--- src/rtl/dmem_arbiter_pkg.sv ---
// Shared types for the data-memory arbiter: FSM states, access owner and
// the latency-counter width helper.
package dmem_arb_pkg;

  typedef enum logic [1:0] {
    IDLE,
    ACCESS,
    DONE
  } arb_state_e;

  typedef enum logic {
    OWN_CPU,
    OWN_EXT
  } owner_e;

  // Counter must hold MEM_LAT-1; +1 keeps MEM_LAT=1 at a one-bit counter.
  function automatic int unsigned lat_w(input int unsigned mem_lat);
    return $clog2(mem_lat + 1);
  endfunction

endpackage

--- src/rtl/dmem_arbiter_if.sv ---
// Bundle of the core data port, the external loader/debug port and the
// single-port memory side; slave is the arbiter's view, master the rest.
interface dmem_arbiter_if #(
  parameter int unsigned ADDR_W = 32,
  parameter int unsigned DATA_W = 32
);

  logic              cpu_req;
  logic              cpu_we;
  logic [ADDR_W-1:0] cpu_addr;
  logic [DATA_W-1:0] cpu_wdata;
  logic [DATA_W-1:0] cpu_rdata;
  logic              cpu_stall;

  logic              ext_req;
  logic              ext_we;
  logic [ADDR_W-1:0] ext_addr;
  logic [DATA_W-1:0] ext_wdata;
  logic [DATA_W-1:0] ext_rdata;
  logic              ext_ack;

  logic              mem_en;
  logic              mem_we;
  logic [ADDR_W-1:0] mem_addr;
  logic [DATA_W-1:0] mem_wdata;
  logic [DATA_W-1:0] mem_rdata;

  modport slave (
    input  cpu_req, cpu_we, cpu_addr, cpu_wdata,
    output cpu_rdata, cpu_stall,
    input  ext_req, ext_we, ext_addr, ext_wdata,
    output ext_rdata, ext_ack,
    output mem_en, mem_we, mem_addr, mem_wdata,
    input  mem_rdata
  );

  modport master (
    output cpu_req, cpu_we, cpu_addr, cpu_wdata,
    input  cpu_rdata, cpu_stall,
    output ext_req, ext_we, ext_addr, ext_wdata,
    input  ext_rdata, ext_ack,
    input  mem_en, mem_we, mem_addr, mem_wdata,
    output mem_rdata
  );

endinterface

--- src/rtl/dmem_arbiter_grant.sv ---
// Combinational grant between core and external port. DMEM_ARB_RR_EN selects
// round-robin on ties (using the last grant); otherwise the core always wins.
module dmem_arb_grant
  import dmem_arb_pkg::*;
(
  input  logic   cpu_req_i,
  input  logic   ext_req_i,
`ifdef DMEM_ARB_RR_EN
  input  owner_e last_i,
`endif
  output logic   gnt_o,
  output owner_e owner_o
);

  always_comb begin
    gnt_o   = cpu_req_i | ext_req_i;
    owner_o = OWN_CPU;
`ifdef DMEM_ARB_RR_EN
    if (cpu_req_i && ext_req_i) begin
      owner_o = (last_i == OWN_CPU) ? OWN_EXT : OWN_CPU;
    end else if (ext_req_i) begin
      owner_o = OWN_EXT;
    end
`else
    if (!cpu_req_i && ext_req_i) begin
      owner_o = OWN_EXT;
    end
`endif
  end

endmodule

--- src/rtl/dmem_arbiter.sv ---
// Shares one fixed-latency single-port data memory between the core and an
// external port; stalls the core until its access completes. DMEM_ARB_RR_EN.
module dmem_arbiter
  import dmem_arb_pkg::*;
#(
  parameter int unsigned ADDR_W  = 32,
  parameter int unsigned DATA_W  = 32,
  parameter int unsigned MEM_LAT = 2
) (
  input logic          clk,
  input logic          rst,
  dmem_arbiter_if.slave bus
);

  localparam int unsigned      LAT_W    = lat_w(MEM_LAT);
  localparam logic [LAT_W-1:0] LAT_LOAD = LAT_W'(MEM_LAT - 1);

  arb_state_e        state_q, state_d;
  owner_e            owner_q, owner_d;
  logic [LAT_W-1:0]  cnt_q, cnt_d;
  logic              we_q, we_d;
  logic [ADDR_W-1:0] addr_q, addr_d;
  logic [DATA_W-1:0] wdata_q, wdata_d;
  logic [DATA_W-1:0] cpu_rdata_q, cpu_rdata_d;
  logic [DATA_W-1:0] ext_rdata_q, ext_rdata_d;

  logic              gnt;
  owner_e            gnt_owner;

`ifdef DMEM_ARB_RR_EN
  owner_e            last_q, last_d;
`endif

  dmem_arb_grant u_grant (
    .cpu_req_i (bus.cpu_req),
    .ext_req_i (bus.ext_req),
`ifdef DMEM_ARB_RR_EN
    .last_i    (last_q),
`endif
    .gnt_o     (gnt),
    .owner_o   (gnt_owner)
  );

  always_ff @(posedge clk or negedge rst) begin
    if (!rst) begin
      state_q     <= IDLE;
      owner_q     <= OWN_CPU;
      cnt_q       <= '0;
      we_q        <= 1'b0;
      addr_q      <= '0;
      wdata_q     <= '0;
      cpu_rdata_q <= '0;
      ext_rdata_q <= '0;
    end else begin
      state_q     <= state_d;
      owner_q     <= owner_d;
      cnt_q       <= cnt_d;
      we_q        <= we_d;
      addr_q      <= addr_d;
      wdata_q     <= wdata_d;
      cpu_rdata_q <= cpu_rdata_d;
      ext_rdata_q <= ext_rdata_d;
    end
  end

`ifdef DMEM_ARB_RR_EN
  // Resets to EXT so the first tie after reset goes to the core.
  always_ff @(posedge clk or negedge rst) begin
    if (!rst) begin
      last_q <= OWN_EXT;
    end else begin
      last_q <= last_d;
    end
  end
`endif

  always_comb begin
    state_d     = state_q;
    owner_d     = owner_q;
    cnt_d       = cnt_q;
    we_d        = we_q;
    addr_d      = addr_q;
    wdata_d     = wdata_q;
    cpu_rdata_d = cpu_rdata_q;
    ext_rdata_d = ext_rdata_q;
`ifdef DMEM_ARB_RR_EN
    last_d      = last_q;
`endif
    unique case (state_q)
      IDLE: begin
        if (gnt) begin
          state_d = ACCESS;
          owner_d = gnt_owner;
          cnt_d   = LAT_LOAD;
`ifdef DMEM_ARB_RR_EN
          last_d  = gnt_owner;
`endif
          if (gnt_owner == OWN_CPU) begin
            we_d    = bus.cpu_we;
            addr_d  = bus.cpu_addr;
            wdata_d = bus.cpu_wdata;
          end else begin
            we_d    = bus.ext_we;
            addr_d  = bus.ext_addr;
            wdata_d = bus.ext_wdata;
          end
        end
      end
      ACCESS: begin
        if (cnt_q == '0) begin
          state_d = DONE;
          if (!we_q) begin
            if (owner_q == OWN_CPU) begin
              cpu_rdata_d = bus.mem_rdata;
            end else begin
              ext_rdata_d = bus.mem_rdata;
            end
          end
        end else begin
          cnt_d = cnt_q - 1'b1;
        end
      end
      DONE: begin
        state_d = IDLE;
      end
      default: begin
        state_d = IDLE;
      end
    endcase
  end

  assign bus.mem_en    = (state_q == ACCESS);
  assign bus.mem_we    = (state_q == ACCESS) && we_q;
  assign bus.mem_addr  = addr_q;
  assign bus.mem_wdata = wdata_q;
  assign bus.cpu_rdata = cpu_rdata_q;
  assign bus.ext_rdata = ext_rdata_q;
  assign bus.ext_ack   = (state_q == DONE) && (owner_q == OWN_EXT);
  assign bus.cpu_stall = bus.cpu_req && !((state_q == DONE) && (owner_q == OWN_CPU));

endmodule

--- src/flat_wrapper.sv ---
// flat-port wrapper written by rule: the top's interface ports become plain ports
module dmem_arbiter_flat import dmem_arb_pkg::*;
#(
  parameter int unsigned ADDR_W  = 32,
  parameter int unsigned DATA_W  = 32,
  parameter int unsigned MEM_LAT = 2
)
  (clk, rst, bus_cpu_req, bus_cpu_we, bus_cpu_addr, bus_cpu_wdata, bus_cpu_rdata, bus_cpu_stall, bus_ext_req, bus_ext_we, bus_ext_addr, bus_ext_wdata, bus_ext_rdata, bus_ext_ack, bus_mem_en, bus_mem_we, bus_mem_addr, bus_mem_wdata, bus_mem_rdata);
  dmem_arbiter_if #(.ADDR_W(ADDR_W), .DATA_W(DATA_W)) bus_i ();
  input logic clk;
  input logic rst;
  input wire logic [$bits(bus_i.cpu_req)-1:0] bus_cpu_req;
  input wire logic [$bits(bus_i.cpu_we)-1:0] bus_cpu_we;
  input wire logic [$bits(bus_i.cpu_addr)-1:0] bus_cpu_addr;
  input wire logic [$bits(bus_i.cpu_wdata)-1:0] bus_cpu_wdata;
  output wire logic [$bits(bus_i.cpu_rdata)-1:0] bus_cpu_rdata;
  output wire logic [$bits(bus_i.cpu_stall)-1:0] bus_cpu_stall;
  input wire logic [$bits(bus_i.ext_req)-1:0] bus_ext_req;
  input wire logic [$bits(bus_i.ext_we)-1:0] bus_ext_we;
  input wire logic [$bits(bus_i.ext_addr)-1:0] bus_ext_addr;
  input wire logic [$bits(bus_i.ext_wdata)-1:0] bus_ext_wdata;
  output wire logic [$bits(bus_i.ext_rdata)-1:0] bus_ext_rdata;
  output wire logic [$bits(bus_i.ext_ack)-1:0] bus_ext_ack;
  output wire logic [$bits(bus_i.mem_en)-1:0] bus_mem_en;
  output wire logic [$bits(bus_i.mem_we)-1:0] bus_mem_we;
  output wire logic [$bits(bus_i.mem_addr)-1:0] bus_mem_addr;
  output wire logic [$bits(bus_i.mem_wdata)-1:0] bus_mem_wdata;
  input wire logic [$bits(bus_i.mem_rdata)-1:0] bus_mem_rdata;
  assign bus_i.cpu_req = bus_cpu_req;
  assign bus_i.cpu_we = bus_cpu_we;
  assign bus_i.cpu_addr = bus_cpu_addr;
  assign bus_i.cpu_wdata = bus_cpu_wdata;
  assign bus_cpu_rdata = bus_i.cpu_rdata;
  assign bus_cpu_stall = bus_i.cpu_stall;
  assign bus_i.ext_req = bus_ext_req;
  assign bus_i.ext_we = bus_ext_we;
  assign bus_i.ext_addr = bus_ext_addr;
  assign bus_i.ext_wdata = bus_ext_wdata;
  assign bus_ext_rdata = bus_i.ext_rdata;
  assign bus_ext_ack = bus_i.ext_ack;
  assign bus_mem_en = bus_i.mem_en;
  assign bus_mem_we = bus_i.mem_we;
  assign bus_mem_addr = bus_i.mem_addr;
  assign bus_mem_wdata = bus_i.mem_wdata;
  assign bus_i.mem_rdata = bus_mem_rdata;
  dmem_arbiter #(.ADDR_W(ADDR_W), .DATA_W(DATA_W), .MEM_LAT(MEM_LAT)) u_core (.clk(clk), .rst(rst), .bus(bus_i));
endmodule
--- config.mk ---
export PLATFORM = ihp-sg13g2
export DESIGN_NAME = dmem_arbiter_flat
export DESIGN_NICKNAME = d
export VERILOG_FILES = /design/src/rtl/dmem_arbiter_pkg.sv /design/src/rtl/dmem_arbiter_if.sv /design/src/rtl/dmem_arbiter_grant.sv /design/src/rtl/dmem_arbiter.sv /design/src/flat_wrapper.sv
export SDC_FILE = /design/constraint.sdc
export NUM_CORES = 1
export LEC_CHECK = 0
export BUFFER_PORTS_ARGS = -buffer_cell sg13g2_buf_2
export CORE_UTILIZATION = 48
export CTS_CLUSTER_DIAMETER = 40
export DETAILED_ROUTE_END_ITERATION = 6
export PLACE_DENSITY = 0.82
export SETUP_SLACK_MARGIN = 0.4
export SLEW_MARGIN = 20
export SYNTH_ARGS = -nofsm -noshare
export SYNTH_HDL_FRONTEND = slang
export SYNTH_SLANG_ARGS = --single-unit
--- constraint.sdc ---
create_clock -name clk -period 1.03 [get_ports clk]
set_input_delay 0 -clock clk [delete_from_list [all_inputs] [get_ports clk]]
set_output_delay 0 -clock clk [all_outputs]
set_load 0.01 [all_outputs]
## Word-level counts from Yosys, hierarchy flattened

Index checks and enable logic that the tools add are counted.

- Bits in read-only memories: 0
- Memories kept: 0
- Bits of input ports: 166
- Bits in latches: 0
- Memory bits (writable): 0
- Bits in registers: 134
- Output and inout port bits: 132
- Word-level logic and storage cells: 41

- Equality and inequality tests: 5
- Shift operators: 0
- Muxes and demuxes: 9
- Order comparisons: 0
- Divide/modulo/power cells: 0
- $add $sub $neg: 1
- Reduce and logical (&&, ||, !) cells: 15
- Multipliers: 0
- Bitwise logic cells: 3

Operators by type and width:

| cell | count |
|---|---|
| two-way mux 32 bit | 2 |
| case mux 2 bit (2 select lines) | 2 |
| AND reduction 4 bit | 2 |
| two-way mux 2 bit | 3 |
| logical AND 1 bit | 5 |
| zero test 2 bit | 2 |
| != test 2 x 1 -> 1 bit, second input constant | 2 |
| AND reduction 2 bit | 2 |
| AND reduction 3 bit | 1 |
| equality test 2 x 1 -> 1 bit, second input constant | 1 |
| equality test 2 bit, second input constant | 1 |
| zero test 1 bit | 2 |
| two-way mux 1 bit | 2 |
| != test 2 bit, second input constant | 1 |
| inverter 1 bit | 2 |
| nonzero test 2 bit | 1 |
| subtractor 2 x 1 -> 2 bit, second input constant | 1 |
| bitwise OR 1 bit | 1 |

## Longest topological paths before layout

Gate-level depths: netlist of run 1.

- Word-level depth: 4
- Mapped depth: 6
- Depth with buffers taken out: 3

## By module

From an unflattened synthesis of run 1, not the netlist that was laid out.

- Cell total of the unflattened synthesis: 377
- Area total of the unflattened synthesis: 10830.2 µm²

By module, submodules not included:

| module | cells each | times used | sequential area each (µm²) | area each (µm²) |
|---|---|---|---|---|
| dmem_arbiter | 375 | 1 | 6564.5 | 10812.0 |
| dmem_arb_grant | 2 | 1 | 0.0 | 18.1 |

## Least setup slack after synthesis of run 1

No wires, ideal clock.

- Path type: reg2reg
- From: register u_core.state_q[0]
- To: register u_core.cpu_rdata_q[10] (netlist: u_core.bus.cpu_rdata[10])
- Library setup time: 0.118 ns
- Clock period less this slack: 0.937 ns
- Path buffers: 3
- Slack: 0.093 ns
- Cell stages (with the launch flop): 7
- Required time: 0.912 ns
- Arrival: 0.819 ns
- Cell sequence: dfrbpq_1 nor2b_2 buf_8 nand4_1 buf_4 buf_16 mux2_1

- Word-level cells in the longest chain between the ends: 2

Ends and longest elaborated chain:

| element | line | text |
|---|---|---|
| start, declared | dmem_arbiter.sv:18 | `arb_state_e state_q, state_d;` |
| start signal, assigned | dmem_arbiter.sv:55 | `state_q <= state_d;` |
| equality test 2 x 1 -> 1 bit | - |  |
| net bus_mem_en | flat_wrapper.sv:24 | `output wire logic [$bits(bus_i.mem_en)-1:0] bus_mem_en;` |
| AND reduction 4 bit (no source line) | - |  |
| end signal, assigned | dmem_arbiter.sv:61 | `cpu_rdata_q <= cpu_rdata_d;` |
| end, declared | dmem_arbiter.sv:24 | `logic [DATA_W-1:0] cpu_rdata_q, cpu_rdata_d;` |

The timed path passes the listed nets, and every way through them passes these cells.
A chain may end at the register's enable or synchronous reset.

## Worst setup path in the final report of run 1

- From: register u_core.state_q[0]
- To: register u_core.cpu_rdata_q[14] (netlist: u_core.bus.cpu_rdata[14])

- Word-level cells in the longest chain between the ends: 2

Ends and longest elaborated chain:

| element | line | text |
|---|---|---|
| equality test 2 x 1 -> 1 bit | dmem_arbiter.sv:89 | `unique case (state_q)` |
| AND reduction 4 bit (no source line) | - |  |

Every way passes these cells.

==> results of run 1 <==
==> cell families after synthesis <==
logic type	Yosys count	share of synthesized area [%]
AO/OA/AOI/OAI	4	0.400
multiplexers	194	32.4
AND/OR/NAND/NOR	17	1.45
flip-flops	134	60.4
buffers and inverters	28	5.41
==> worst paths after layout <==
kind,start,endpoint,slack [ns],cells past startpoint
min in group clk,bus_cpu_req,u_core.bus.mem_wdata[28],0.16,5
worst min-delay path,rst,u_core.bus.ext_rdata[7],0.07,3
worst max-delay path,u_core.state_q[0],u_core.bus.cpu_rdata[14],-0.22,7
worst max register to register,u_core.state_q[0],u_core.bus.cpu_rdata[14],-0.22,7
max in group asynchronous,rst,u_core.cnt_q[1],0.64,4
worst min register to register,u_core.bus.mem_addr[31],u_core.bus.mem_addr[31],0.34,1
==> layout make-up <==
cell class / count / area, µm² / share of cell area [%]
Inverter: 4 / 21.8 / 0.102
Sequential cell: 134 / 6720 / 31.3
Clock buffer: 49 / 1500 / 7.01
Clock inverter: 6 / 32.7 / 0.152
Multi-Input combinational cell: 215 / 3750 / 17.5
Timing Repair Buffer: 695 / 9430 / 44.0
==> registers in the layout (all words and copies together), names as in the netlist <==
name	flops
u_core.owner_q	1
u_core.state_q	2
u_core.bus.mem_addr	32
u_core.bus.mem_wdata	32
u_core.bus.ext_rdata	32
u_core.cnt_q	2
u_core.bus.cpu_rdata	32
u_core.we_q	1
==> worst max-delay path, cell delays in order, from the launching register on <==
cell      delay (ns)
dfrbpq_2        0.20
nor2b_2         0.14
buf_1           0.10
buf_1           0.08
nand4_1         0.15
buf_4           0.18
buf_8           0.11
mux2_1          0.16
==> where the power goes <==
group          internal, W  switching [W]
sequential          0.0110        0.00157
clock              0.00462        0.00220
combinational      0.00855        0.00469
==> cells in the mapped netlist <==
cell type	count	area, µm²
mux2_1	194	3520
dfrbpq_1	134	6560
buf_16	7	318
buf_4	7	102
buf_2	5	45.4
buf_8	4	94.3
inv_1	4	21.8
and2_1	3	27.2
nand2b_1	3	27.2
nor2_1	3	21.8
nand4_1	2	21.8
nor2b_2	2	25.4
a21oi_1	1	9.07
a221oi_1	1	14.5
a22oi_1	1	10.8
buf_1	1	7.26
nand2_1	1	7.26
nor2b_1	1	9.07
nor3_1	1	9.07
o21ai_1	1	9.07
or2_1	1	9.07
==> placed cells by master (no fill, tap or decap), types with 2 or more instances in the layout <==
master / netlist / routed
buf_2: 5 / 227
mux2_1: 194 / 194
buf_1: 1 / 177
dlygate4sd3_1: 0 / 165
buf_8: 4 / 137
dfrbpq_2: 0 / 83
dfrbpq_1: 134 / 51
buf_16: 7 / 36
inv_1: 4 / 10
nor2b_2: 2 / 3
nand2b_1: 3 / 3
nor2_2: 0 / 3
and2_1: 3 / 2
nand4_1: 2 / 2
buf_4: 7 / 2
==> stage by stage <==
| stage | area [µm²] | power (W) | instances | setup slack [ns] |
|---|---|---|---|---|
| after global placement | 13800 | 0.0179 | 723 | 0.0533 |
| after floorplan | 10900 | 0.0152 | 377 | 0.104 |
| final | 21400 | 0.0326 | 1103 | -0.219 |
| after CTS | 19800 | 0.0277 | 1051 | 0.0535 |
| after detailed placement | 13800 | 0.0181 | 723 | 0.0373 |
| after global routing | 21400 | 0.0335 | 1103 | -0.245 |
==> layer usage <==
| metal | vias to the layer above | share of wire, % |
|---|---|---|
| Metal5 | - | 0.044 |
| Metal4 | 6 | 15 |
| Metal3 | 658 | 31 |
| Metal2 | 3816 | 54 |
| Metal1 | 2915 | - |
==> what timing repair did <==
action | in CTS | in global routing
setup buffers | 108 | 52
hold buffers | 165 | 0
cloned | 0 | 0
endpoints found under the hold margin | 133 | 0
gates resized for setup | 117 | 137
setup endpoints to repair | 265 | 266
pin swaps | 1 | 4
==> flow_metrics.tcl, run 1 <==
set metrics [dict create \
    status "finished, violations left" \
    violations "fanout limit, setup timing" \
    post-route-min-period_ns 1.25 \
    fin_util_pct 96.8 \
    drt_wl_total_um 51700 \
    cp-end-kind "flip-flop" \
    setup_slack_ns -0.219 \
    leakagePower_nw 406 \
    htree_levels 5 \
    firstDrtPassIters 7 \
    tritoncts "done" \
    metal4_wirelength_um 7760 \
    final_nets 1265 \
    dr_total_vias 7395 \
    area_growth_pct 97.3 \
    start_util_pct 49.1 \
    setup_viol 122 \
    grt_setup_unrepaired "true" \
    grt_usage_pct 15.5 \
    wl_metal2_um 27900 \
    worstHoldPathType "primary input to asynchronous set/reset pin" \
    holdWs_ns 0.0674 \
    drt_iter0_drc 975 \
    cts_buffers 49 \
    clkLatencyLatePin_ns 0.37 \
    via_per_inst 6.70 \
    antennaDiodeCount 0 \
    fillers 235 \
    grt_overflow 0 \
    maxCapViolCount 0 \
    synth_warnings 1 \
    path_class "flip-flop to flip-flop" \
    grt_pass1_wl_um 57000 \
    rows 39 \
    drive_above_1_share_pct 44.8 \
    fin_skew_ns 0.0127 \
    metal3RoutedLength_um 16100 \
    fmax_ghz 0.801 \
    grt_use_metal4_pct 3.22 \
    core_um2 22100 \
    num_io_pins 298 \
    postRouteAntennaNets 0 \
    gp_congestion 0.585 \
    synth_area_um2 10900 \
    synth_nets 543 \
    fin_tns_setup_ns -13.44 \
    port_buffers 297 \
    die_x_um 186 \
    die_area_um2 34400 \
    hold_viol 0 \
    metal2_usage_pct 45.0 \
    grt_pass1_vias 6412 \
    hpwl_um 21500 \
    crit_path_start_kind "flip-flop" \
    worst-endpoint-arrival_ns 1.48 \
    ys_types 21 \
    route.detailed.drc 0 \
    syn_inst 377 \
    cts.sinks 134 \
    crit_required_ns 1.26 \
    worst_pin_slew_ns 0.290 \
    finalMaxSlewViolations 0 \
    syn_area_per_cell_um2 28.8 \
    seq_area_frac_synth_pct 60.4 \
    drv_fanout 1 \
    taps 0 \
    use_metal3_pct 17.4 \
    wire_per_inst_um 46.9 \
    ctsLongestPathBuffers 3 \
    crit_fanout 6 \
    grt.busiest_layer "Metal2" \
    antenna_found_initial 0 \
    cts-root-buf "buf_8" \
    die_y_um 186 \
    synth-seq-cells 134 \
    min_period_over_period_pct 121 \
    slew-limit-headroom_pct 88.4 \
    ir_worst_vdd_uv 40900 \
    clk_pin_slew_ns 0.03 \
    grt_max_degree 17 \
    powerDensity_nw_per_um2 1520 \
]
No activity file was read; power rests on OpenSTA's default activity.
==> run 2, diff against run 1 <==
- PLACE_DENSITY: 0.82 -> 0.91
==> run 2 against run 1 <==
The run still ends with fanout limit, setup timing unresolved; utilization rose by 0.46 points; die area did not move; register-to-register slack improved by 0.08 ns; global-route usage rose by 0.52 points; clock-buffer cell count did not move; non-clock buffer count fell by 13; via count barely moved; final cell count fell by 1.1%; wire length rose by 3.7%; critical endpoint is now u_core.bus.ext_rdata[9].
==> flow_metrics.tcl, run 2 (synthesis results as in run 1) <==
set metrics [dict create \
    status "finished, violations left" \
    violations "fanout limit, setup timing" \
    post_dp_cell_area_um2 13700 \
    ctsLongestPathBuffers 3 \
    final_cell_mix "buf_2, mux2_1, buf_1, dlygate4sd3_1, buf_8" \
    gp_congestion 0.640 \
    start_util_pct 49.1 \
    cts.sinks 134 \
    area_growth_pct 98.2 \
    r2r-start "u_core.state_q[1]" \
    final_nets 1252 \
    hpwl_um 21200 \
    maxCapViolCount 0 \
    core_um2 22100 \
    path_class "flip-flop to flip-flop" \
    post-route-min-period_ns 1.17 \
    setup_viol 133 \
    final_common_cell "buf_2" \
    tritoncts "done" \
    rows 39 \
    powerDensity_nw_per_um2 1540 \
    fin_area_um2 21600 \
    grt_max_degree 17 \
    dr_total_vias 7402 \
    grt_overflow 0 \
    die_x_um 186 \
    worstHoldPathType "primary input to asynchronous set/reset pin" \
    firstDrtPassIters 5 \
    clk_pin_slew_ns 0.03 \
    finalMaxSlewViolations 0 \
    fin_skew_ns 0.00796 \
    drv_fanout 1 \
    htree_levels 5 \
    cts_buffers 49 \
    slew-limit-headroom_pct 87.7 \
    die_area_um2 34400 \
    fmax_ghz 0.853 \
    cp-end-kind "flip-flop" \
    grt_usage_pct 16.0 \
    setup_slack_ns -0.143 \
    drt_wl_total_um 53600 \
    taps 0 \
    grt_pass1_vias 6580 \
    grt_pass1_wl_um 58600 \
    wl_metal2_um 28300 \
    die_y_um 186 \
    num_io_pins 298 \
    drt_iter0_drc 1116 \
    leakagePower_nw 406 \
    worst_pin_slew_ns 0.309 \
    crit_start "u_core.state_q[1]" \
    port_buffers 297 \
    via_per_inst 6.78 \
    grt_setup_unrepaired "true" \
    metal3RoutedLength_um 16200 \
    place_ws_ns -0.0601 \
    drive_above_1_share_pct 46.5 \
    antenna_found_initial 1 \
    crit_path_start_kind "flip-flop" \
    worst-endpoint-arrival_ns 1.41 \
    clkLatencyLatePin_ns 0.37 \
    seq_area_um2 6740 \
    multi_input_area_um2 3740 \
    cts-root-buf "buf_8" \
    postRouteAntennaNets 0 \
    crit_fanout 8 \
    fillers 214 \
    crit_required_ns 1.26 \
    hold_viol 0 \
    ir_worst_vdd_uv 21700 \
    wire_per_inst_um 49.1 \
    metal4_wirelength_um 9120 \
    route.detailed.drc 0 \
    min_period_over_period_pct 114 \
]
[run 2: cell count changes in the layout (fill, tap and decap cells not counted)]
cell,previous run,this run
buf_8,137,150
dfrbpq_1,51,38
dlygate4sd3_1,165,164
antennanp,0,1
nor2b_2,3,2
buf_4,2,0
dfrbpq_2,83,96
buf_1,177,164
buf_2,227,217
nor2b_1,0,1
[run 2: worst paths after layout]
check                                          endpoint  slack, ns  depth (start not counted)
worst min-delay path             u_core.bus.mem_addr[3]      0.004                          2
worst min register to register  u_core.bus.mem_addr[25]       0.33                          1
worst max-delay path            u_core.bus.ext_rdata[9]      -0.14                          6
max in group asynchronous        u_core.bus.mem_addr[0]       0.56                          4
worst max register to register  u_core.bus.ext_rdata[9]      -0.14                          6
min in group clk                            u_core.we_q       0.14                          5
[run 2: critical path, cell delays in order (launching register included)]
cell      delay (ns)
dfrbpq_1        0.19
buf_2           0.09
nor2b_2         0.09
nand4_1         0.24
buf_8           0.17
buf_16          0.09
mux2_1          0.16
[run 2: per-layer routing]
metal / share of wire, % / global-route usage, %
Metal5: 0.078 / 0
Metal3: 30 / 17.4
Metal4: 17 / 5.00
Metal2: 53 / 45.4
[run 2: timing repair]
item | CTS | global route
hold endpoints to repair | 131 | 0
hold buffers | 164 | 0
setup buffers | 105 | 48
gates resized for setup | 130 | 157
setup endpoints to repair | 266 | 266
pin swaps | 3 | 5
[run 2: where the power goes]
| group | switching (W) | internal [W] | total, W |
|---|---|---|---|
| clock network | 0.00228 | 0.00462 | 0.00690 |
| logic | 0.00472 | 0.00877 | 0.0135 |
| registers | 0.00170 | 0.0110 | 0.0127 |
| total | 0.00870 | 0.0244 | 0.0331 |
[run 2: through the flow]
step | std cells | hold slack, ns | power (W) | setup TNS (ns) | util, %
after floorplan | 377 | 0.0689 | 0.0152 | 0 | -
after global placement | 715 | 0.177 | 0.0178 | 0 | 61.8
after detailed placement | 718 | 0.188 | 0.0181 | -0.589 | 61.9
after CTS | 1042 | 0.00459 | 0.0276 | 0 | 88.6
after global routing | 1091 | 0.00264 | 0.0339 | -16.70 | 97.3
final | 1091 | 0.00378 | 0.0331 | -8.06 | 97.3
[run 2: cell type report]
| cell class | count | area share, % |
|---|---|---|
| clock buffer | 49 | 6.98 |
| clock inverter | 6 | 0.152 |
| antenna | 1 | 0.0253 |
| multi-input combinational | 215 | 17.4 |
| timing repair buffer | 682 | 44.1 |
| sequential | 134 | 31.3 |
| inverter | 4 | 0.101 |
